File: src/rtl/i2c_temp_reader.sv
// ============================================================================
// i2c_temp_reader
//
// Purpose:
//   I2C master that reads the 2-byte temperature register of an LM75-class
//   sensor and presents it as data[15:0] ({MSB, LSB}). It performs one read
//   for each accepted start request. The bus is open-drain, so the block only
//   ever pulls SDA low.
//
// Optional feature (macro POINTER_WRITE_EN):
//   When defined, the read is preceded by a pointer write:
//   START, {DEV_ADDR,0}, ACK, 0x00, ACK, then a repeated START into the normal
//   read sequence. When undefined, the block relies on the sensor's power-up
//   pointer value of 0 and performs a read-only sequence.
//
// Ports:
//   clk         in   system clock, all logic on the rising edge
//   rst         in   synchronous reset, active-high
//   start       in   one-cycle request to begin a read (ignored while busy)
//   sda_i       in   sampled SDA line (pulled up externally)
//   sda_oe      out  1 = pull SDA low, 0 = release
//   scl         out  SCL drive (1 = released/high)
//   busy        out  high from accepted start until STOP completes
//   data        out  last good reading {MSB, LSB}
//   data_valid  out  one-cycle pulse when data updates
//   ack_err     out  one-cycle pulse when the slave NACKs an address/write byte
// ============================================================================
module i2c_temp_reader #(
    parameter int unsigned CLK_FREQ = 50_000_000,
    parameter int unsigned I2C_FREQ = 100_000,
    parameter logic [6:0]  DEV_ADDR = 7'h48
) (
    input  logic        clk,
    input  logic        rst,
    input  logic        start,
    input  logic        sda_i,
    output logic        sda_oe,
    output logic        scl,
    output logic        busy,
    output logic [15:0] data,
    output logic        data_valid,
    output logic        ack_err
);

    localparam int unsigned Q  = CLK_FREQ / (4 * I2C_FREQ);
    localparam int unsigned DW = (Q > 1) ? $clog2(Q) : 1;
    localparam logic [DW-1:0] DIV_LAST = DW'(Q - 1);
    localparam logic [7:0] RD_BYTE = {DEV_ADDR, 1'b1};
`ifdef POINTER_WRITE_EN
    localparam logic [7:0] WR_BYTE  = {DEV_ADDR, 1'b0};
    localparam logic [7:0] PTR_BYTE = 8'h00;
`endif

    typedef enum logic [3:0] {
        IDLE,
        START,
        ADDR,
        AACK,
        RD_MSB,
        MACK,
        RD_LSB,
        MNACK,
        STOP
    } state_t;

    state_t        state;
    logic [DW-1:0] div_cnt;
    logic [1:0]    phase;
    logic [2:0]    bit_cnt;
    logic [7:0]    shreg;
    logic [7:0]    msb;
    logic          got_data;
    logic          nack;
`ifdef POINTER_WRITE_EN
    logic [1:0]    tx_idx;
`endif
    logic          tick;

    // A quarter-bit tick fires once every Q clocks while a transfer is active.
    assign tick = (div_cnt == DIV_LAST);

    // Single sequencer for the whole transfer. Each tick executes the action
    // of the current quarter-bit phase and then advances the phase:
    //   phase 0 drops SCL and presents the next SDA value,
    //   phase 1 raises SCL, phase 2 samples SDA, phase 3 drops SCL again.
    // START and STOP reuse the same four-phase frame so that the SDA edges
    // land while SCL is high. The transmit byte (address, and in pointer mode
    // also the write address and pointer) travels through shreg MSB first;
    // received bytes are shifted into the same register. The LSB is left in
    // shreg until the final STOP tick, where the complete word is published
    // together with the data_valid pulse and the fall of busy.
    always_ff @(posedge clk) begin
        if (rst) begin
            state      <= IDLE;
            div_cnt    <= '0;
            phase      <= '0;
            bit_cnt    <= '0;
            shreg      <= '0;
            msb        <= '0;
            got_data   <= 1'b0;
            nack       <= 1'b0;
            sda_oe     <= 1'b0;
            scl        <= 1'b1;
            busy       <= 1'b0;
            data       <= 16'h0000;
            data_valid <= 1'b0;
            ack_err    <= 1'b0;
`ifdef POINTER_WRITE_EN
            tx_idx     <= 2'd0;
`endif
        end else begin
            data_valid <= 1'b0;
            ack_err    <= 1'b0;
            if (state == IDLE) begin
                div_cnt <= '0;
                phase   <= '0;
                if (start) begin
                    state    <= START;
                    busy     <= 1'b1;
                    got_data <= 1'b0;
`ifdef POINTER_WRITE_EN
                    tx_idx   <= 2'd0;
`endif
                end
            end else if (!tick) begin
                div_cnt <= div_cnt + DW'(1);
            end else begin
                div_cnt <= '0;
                phase   <= phase + 2'd1;
                case (state)
                    START: begin
                        case (phase)
                            2'd0: begin
                                scl    <= 1'b1;
                                sda_oe <= 1'b0;
                            end
                            2'd1: sda_oe <= 1'b1;
                            2'd2: ;
                            2'd3: begin
                                scl     <= 1'b0;
                                bit_cnt <= 3'd7;
                                state   <= ADDR;
`ifdef POINTER_WRITE_EN
                                shreg   <= (tx_idx == 2'd0) ? WR_BYTE : RD_BYTE;
`else
                                shreg   <= RD_BYTE;
`endif
                            end
                        endcase
                    end
                    ADDR: begin
                        case (phase)
                            2'd0: begin
                                scl    <= 1'b0;
                                sda_oe <= ~shreg[7];
                            end
                            2'd1: scl <= 1'b1;
                            2'd2: ;
                            2'd3: begin
                                scl     <= 1'b0;
                                shreg   <= {shreg[6:0], 1'b0};
                                bit_cnt <= bit_cnt - 3'd1;
                                if (bit_cnt == 3'd0) begin
                                    state <= AACK;
                                end
                            end
                        endcase
                    end
                    AACK, MACK, MNACK: begin
                        case (phase)
                            2'd0: begin
                                scl    <= 1'b0;
                                sda_oe <= (state == MACK);
                            end
                            2'd1: scl <= 1'b1;
                            2'd2: nack <= sda_i;
                            2'd3: begin
                                scl <= 1'b0;
                                if (state == MACK) begin
                                    state   <= RD_LSB;
                                    bit_cnt <= 3'd7;
                                end else if (state == MNACK) begin
                                    state <= STOP;
                                end else if (nack) begin
                                    ack_err <= 1'b1;
                                    state   <= STOP;
                                end
`ifdef POINTER_WRITE_EN
                                else if (tx_idx == 2'd0) begin
                                    tx_idx  <= 2'd1;
                                    shreg   <= PTR_BYTE;
                                    bit_cnt <= 3'd7;
                                    state   <= ADDR;
                                end else if (tx_idx == 2'd1) begin
                                    tx_idx <= 2'd2;
                                    state  <= START;
                                end
`endif
                                else begin
                                    state   <= RD_MSB;
                                    bit_cnt <= 3'd7;
                                end
                            end
                        endcase
                    end
                    RD_MSB, RD_LSB: begin
                        case (phase)
                            2'd0: begin
                                scl    <= 1'b0;
                                sda_oe <= 1'b0;
                            end
                            2'd1: scl <= 1'b1;
                            2'd2: shreg <= {shreg[6:0], sda_i};
                            2'd3: begin
                                scl     <= 1'b0;
                                bit_cnt <= bit_cnt - 3'd1;
                                if (bit_cnt == 3'd0) begin
                                    if (state == RD_MSB) begin
                                        msb   <= shreg;
                                        state <= MACK;
                                    end else begin
                                        got_data <= 1'b1;
                                        state    <= MNACK;
                                    end
                                end
                            end
                        endcase
                    end
                    STOP: begin
                        case (phase)
                            2'd0: begin
                                scl    <= 1'b0;
                                sda_oe <= 1'b1;
                            end
                            2'd1: scl <= 1'b1;
                            2'd2: ;
                            2'd3: begin
                                sda_oe <= 1'b0;
                                busy   <= 1'b0;
                                state  <= IDLE;
                                if (got_data) begin
                                    data       <= {msb, shreg};
                                    data_valid <= 1'b1;
                                end
                            end
                        endcase
                    end
                    default: ;
                endcase
            end
        end
    end

endmodule
File: config.mk
export PLATFORM = ihp-sg13g2
export DESIGN_NAME = i2c_temp_reader
export DESIGN_NICKNAME = d
export VERILOG_FILES = /design/src/rtl/i2c_temp_reader.sv
export SDC_FILE = /design/constraint.sdc
export NUM_CORES = 1
export LEC_CHECK = 0
export BUFFER_PORTS_ARGS = -buffer_cell sg13g2_buf_2
export CORE_MARGIN = 20
export CORE_UTILIZATION = 47
export CTS_CLUSTER_SIZE = 4
export DETAILED_ROUTE_END_ITERATION = 8
export PLACE_DENSITY = 0.79
export RECOVER_POWER = 25
export SYNTH_ARGS = -nofsm -noshare
export SYNTH_HDL_FRONTEND = slang
export SYNTH_SLANG_ARGS = --single-unit
File: constraint.sdc
create_clock -name clk -period 1.7 [get_ports clk]
set_input_delay 0.255 -clock clk [delete_from_list [all_inputs] [get_ports clk]]
set_output_delay 0.255 -clock clk [all_outputs]
set_load 0.05 [all_outputs]
Word-level counts from Yosys, hierarchy flattened. Index checks and enable logic that the tools add are counted.

Bits in registers: 55. Output and inout bits: 21.

$add $sub $neg: 3. Eq/ne operators: 36. Multiplexer cells: 48. Bitwise gates (word level): 6. Reductions and logical operators: 32.

Operators by type and width (number): two-way mux 4 bit (13); != test 3 bit, second input constant (13); two-way mux 8 bit (3); one-hot mux 8 bit (3 select lines) (1); AND reduction 6 bit (4); one-hot mux 4 bit (5 select lines) (1); two-way mux 3 bit (6); two-way mux 1 bit (17); equality test 4 x 3 -> 1 bit, second input constant (4); != test 2 bit, second input constant (8); AND reduction 8 bit (2); AND reduction 10 bit (1); nonzero test 2 bit (5); one-hot mux 3 bit (3 select lines) (1); nonzero test 3 bit (3); OR reduction 3 bit (3); equality test 4 x 2 -> 1 bit, second input constant (2); AND reduction 4 bit (2); adder 7 x 1 -> 7 bit, second input constant (1); equality test 7 bit, second input constant (1); OR reduction 7 bit (1); NOT 1 bit (6); one-hot mux 1 bit (2 select lines) (3); nonzero test 6 bit (1); 19 further kinds (23).

Logic depth before layout (Yosys ltp).
Depth after elaboration: 7. Depth in mapped cells: 8.

Worst setup path after synthesis. OpenSTA, ideal clock, no wires.

Path kind: register -> register. From: register div_cnt[2]. To: register data[5]. Setup time: 0.127 ns. Arrival time: 1.154 ns. Setup slack: 0.419 ns. Cell stages (with the launch flop): 8. Path buffers: 2. Period minus slack after synthesis: 1.281 ns. Path through: dfrbpq_1 -> nand4_1 -> or3_1 -> buf_4 -> nor3_2 -> buf_8 -> nand2_2 -> a21oi_2.

Longest elaborated chain between the ends: 2.

RTL lines: from (decl) (RTL line 67) `logic [DW-1:0] div_cnt;`; from (signal assigned) (RTL line 126) `div_cnt <= div_cnt + DW'(1);`; equality test 7 bit (RTL line 80) `assign tick = (div_cnt == DIV_LAST);`; AND reduction 5 bit (no line); to (signal assigned) (RTL line 242) `data <= {msb, shreg};`; to (decl) (RTL line 40) `output logic [15:0] data,`.

Every way passes these cells. A chain may end at the register's enable or synchronous reset.

Worst setup path in the final report.
From: register state[1]. To: register data[6].

Longest elaborated chain between the ends: 3. Elaborated cells between the ends (all ways): 4.

RTL lines: from (decl) (RTL line 66) `state_t state;`; from (signal assigned) (RTL line 94) `state <= IDLE;`; from (signal assigned) (RTL line 118) `state <= START;`; from (signal assigned) (RTL line 142) `state <= ADDR;`; logical NOT 4 bit (RTL line 114) `if (state == IDLE) begin`; NOT 1 bit (no line); AND reduction 5 bit (no line) *.

Every way passes the cells marked *; elsewhere a longest branch is shown, timed or not.

==> qor.yml <==
power_and_ir_drop:
  p_seq_frac: 0.746
  pwr-share-comb: 0.055
  clkPwrFrac: 0.199
  p_switching_uw: 365.2
  power_density_nw_per_um2: 396.5
  p_sw_frac: 0.1549
  vdd_drop_max_mv: 3.644
  power_mw: 2.357
  leakage_nw: 315.2
  p_int_mw: 1.991
clock_network:
  clk_pin_slew_ns: 0.05
  cts_made_buffers: 9
  htree_levels: 3
  clockBufferDepth: 2
  cts_setup_buffers: 0
  cts_tree: "done"
  root_buffer: "buf_4"
  clkSinkCount: 55
  clock_latency_ns: 0.25
  cts_hold_buf: 0
  ctsResizeCount: 0
synthesis:
  synth_top_cell_by_area: "dfrbpq_1"
  syn_inst: 311
  synth_area_um2: 5216
  synth.avg_cell_area_um2: 16.77
  ys.flop_type: "dfrbpq_1"
  synth.top_cells.by_count: "55 x dfrbpq_1, 46 x nand2_1, 22 x nor2_1"
  ys_seq_area_frac: 0.5165
  synth_cell_types: 33
  yosysMostFrequentCell: "dfrbpq_1"
  synth_top_area_share: 0.5165
  ys_seq_elements: 55
  synth_warnings: 1
  yosys-top-cells-area: "dfrbpq_1 52%, nand2_1 6.4%, a21oi_1 3.1%"
die:
  io_pins: 25
  tapCellCount: 0
  die_w_um: 145.4
  num_rows: 27
  start_util: 0.4862
  core_area_um2: 10730
  die_area_um2: 21130
  die_h_um: 145.4
grt:
  grt-ovfl-total: 0
  grt_antenna_before_repair: 0
  grt_first_pass_wirelength_um: 13690
  grt_max_degree: 9
  grt_pass1_vias: 2323
  grt_util_all_layers: 0.05624
worst_setup_path:
  cp.required_ns: 1.82
  start_kind: "flop"
  r2r-start: "state[1]"
  r2r_end: "data[6]"
  worst-setup-path-type: "reg2reg"
  cp-end-kind: "flop"
  r2r_slack_ns: 0.23
  crit_path_frequent_cell: "buf_1"
  path_cells: "buf_1 -> nor4_1 -> or2_1 -> or3_1 -> buf_1 -> nand2_1 -> a21oi_2"
  critPathMaxFanout: 7
  critical_path_arrival_ns: 1.59
  critPathMaxStageDelay_ns: 0.27
  reg2reg_depth: 7
  cp_slowest_cell: "nor4_1"
cells_and_area:
  area.growth.synth_to_final_pct: 13.95
  drive_gt1_frac: 0.09804
  diodes: 0
  final_util: 0.5540
  final_cell_count_no_fill: 408
  fin_nets: 413
sta:
  tns_ns: 0
  hold_violations: 0
  rsz0062_at_grt: "no"
  fin_ws_ns: 0.2275
  relSlewSlack: 0.8878
  fin_skew_ns: 0.01348
  fin_crit_sh: 0.8662
  final-setup-viol-count: 0
  slew_viol_final: 0
  finalCriticalPeriod_ns: 1.472
  max_freq_mhz: 679.1
  drv_fanout: 0
  worst-slew-pin-transition_ns: 0.2814
detailed_routing:
  routedWlPerCell_um: 20.31
  drc_errors: 0
  viasPerCell: 5.566
  drt_iter0_drc: 133
  vias: 2271
  firstDrtPassIters: 4
  ant_nets: 0
  wl_um: 8288
placed_design:
  dp_hpwl_um: 6492
  placed_cells: 398
  dp_slack_ns: 0.2591
  place.gp.congestion: 0.4827
  portBuffers: 24
worst_hold_path:
  hp-class: "in2reg"
  holdPathEnd: "nack"
  worstHoldStart: "rst"
  holdPathStages: 2
job:
  drv_cap: 0
outcome:
  outcome: "completed"
stage by stage:
| stage | hold WS [ns] | cell area, um^2 |
|---|---|---|
| global route | 0.1697 | 5944 |
| finish | 0.1755 | 5944 |
| detailed placement | 0.2843 | 5842 |
| CTS | 0.1725 | 5978 |
| floorplan | 0.2696 | 5608 |
| global placement | 0.2777 | 5842 |
routing by layer:
layer / global-route usage / routed length [um] / vias up
Metal5: 0 / 0 / -
Metal4: 0 / 210 / 0
Metal3: 0.08652 / 3467 / 56
Metal2: 0.1458 / 4610 / 987
Metal1: - / - / 1228
area by class of cell:
| cell class | count | area, um^2 |
|---|---|---|
| clock inverters | 1 | 5.443 |
| clock buffers | 9 | 130.6 |
| flip-flops and latches | 55 | 2694 |
| tie cells | 55 | 399.2 |
| multi-input cells | 226 | 2273 |
| inverters | 10 | 54.43 |
| repair buffers | 52 | 386.5 |
| fillers | 616 | 4785 |
power groups by stage:
stage	sequential, mW	combinational (mW)	clock, mW
2_1_floorplan	1.78	0.0998	0
3_3_place_gp	1.78	0.124	0
3_5_place_dp	1.78	0.127	0
4_1_cts	1.76	0.127	0.486
5_1_grt	1.76	0.145	0.535
6_report	1.76	0.130	0.468
registers in the layout (all words and copies together) (netlist names):
register,cells
data,16
nack,1
msb,8
sda_oe,1
shreg,8
phase,2
div_cnt,7
scl,1
state,4
busy,1
bit_cnt,3
ack_err,1
data_valid,1
got_data,1
cell families (layout without fill, tap and decap cells):
family                    count (synthesis)  after routing  synth area share
buffers and inverters                    29             72           0.04626
and+or+nand+nor                         160            160            0.2814
AOI/OAI and AO/OA                        49             49            0.1016
other                                     1             55          0.001391
xor gates and xnor gates                  9              9           0.02504
muxes                                     8              8           0.02783
DFF                                      55             55            0.5165
worst max path at each step:
stage	cells after the start	startpoint	slack (ns)	to
CTS	7	state[1]	0.24	data[10]
detailed placement	7	state[1]	0.26	data[10]
global route	7	state[1]	0.09	data[9]
global placement	7	state[1]	0.30	data[6]
floorplan	7	div_cnt[2]	0.42	data[5]
finish	7	state[1]	0.23	data[6]
critical path, delay by kind of cell (launching register included):
kind / cells / cell delay (ns)
AND/OR/NAND/NOR: 4 / 0.74
AO/OA/AOI/OAI: 1 / 0.07
flip-flops: 1 / 0.23
buffers and inverters: 2 / 0.30
cell usage in the layout (no fill, tap or decap), types with 4 or more instances in the layout:
cell / instances
dfrbpq_1: 55
tiehi: 55
buf_1: 47
nand2_1: 46
nor2_1: 22
a21oi_1: 18
nand2b_1: 15
o21ai_1: 15
or2_1: 12
nor3_1: 12
inv_1: 11
nor2b_1: 10
nand2_2: 10
a21oi_2: 10
buf_4: 9
mux2_1: 8
nand4_1: 6
xnor2_1: 6
or3_1: 5
a221oi_1: 5
buf_2: 5
nand3_1: 4
(Power assumes the default switching activity.)
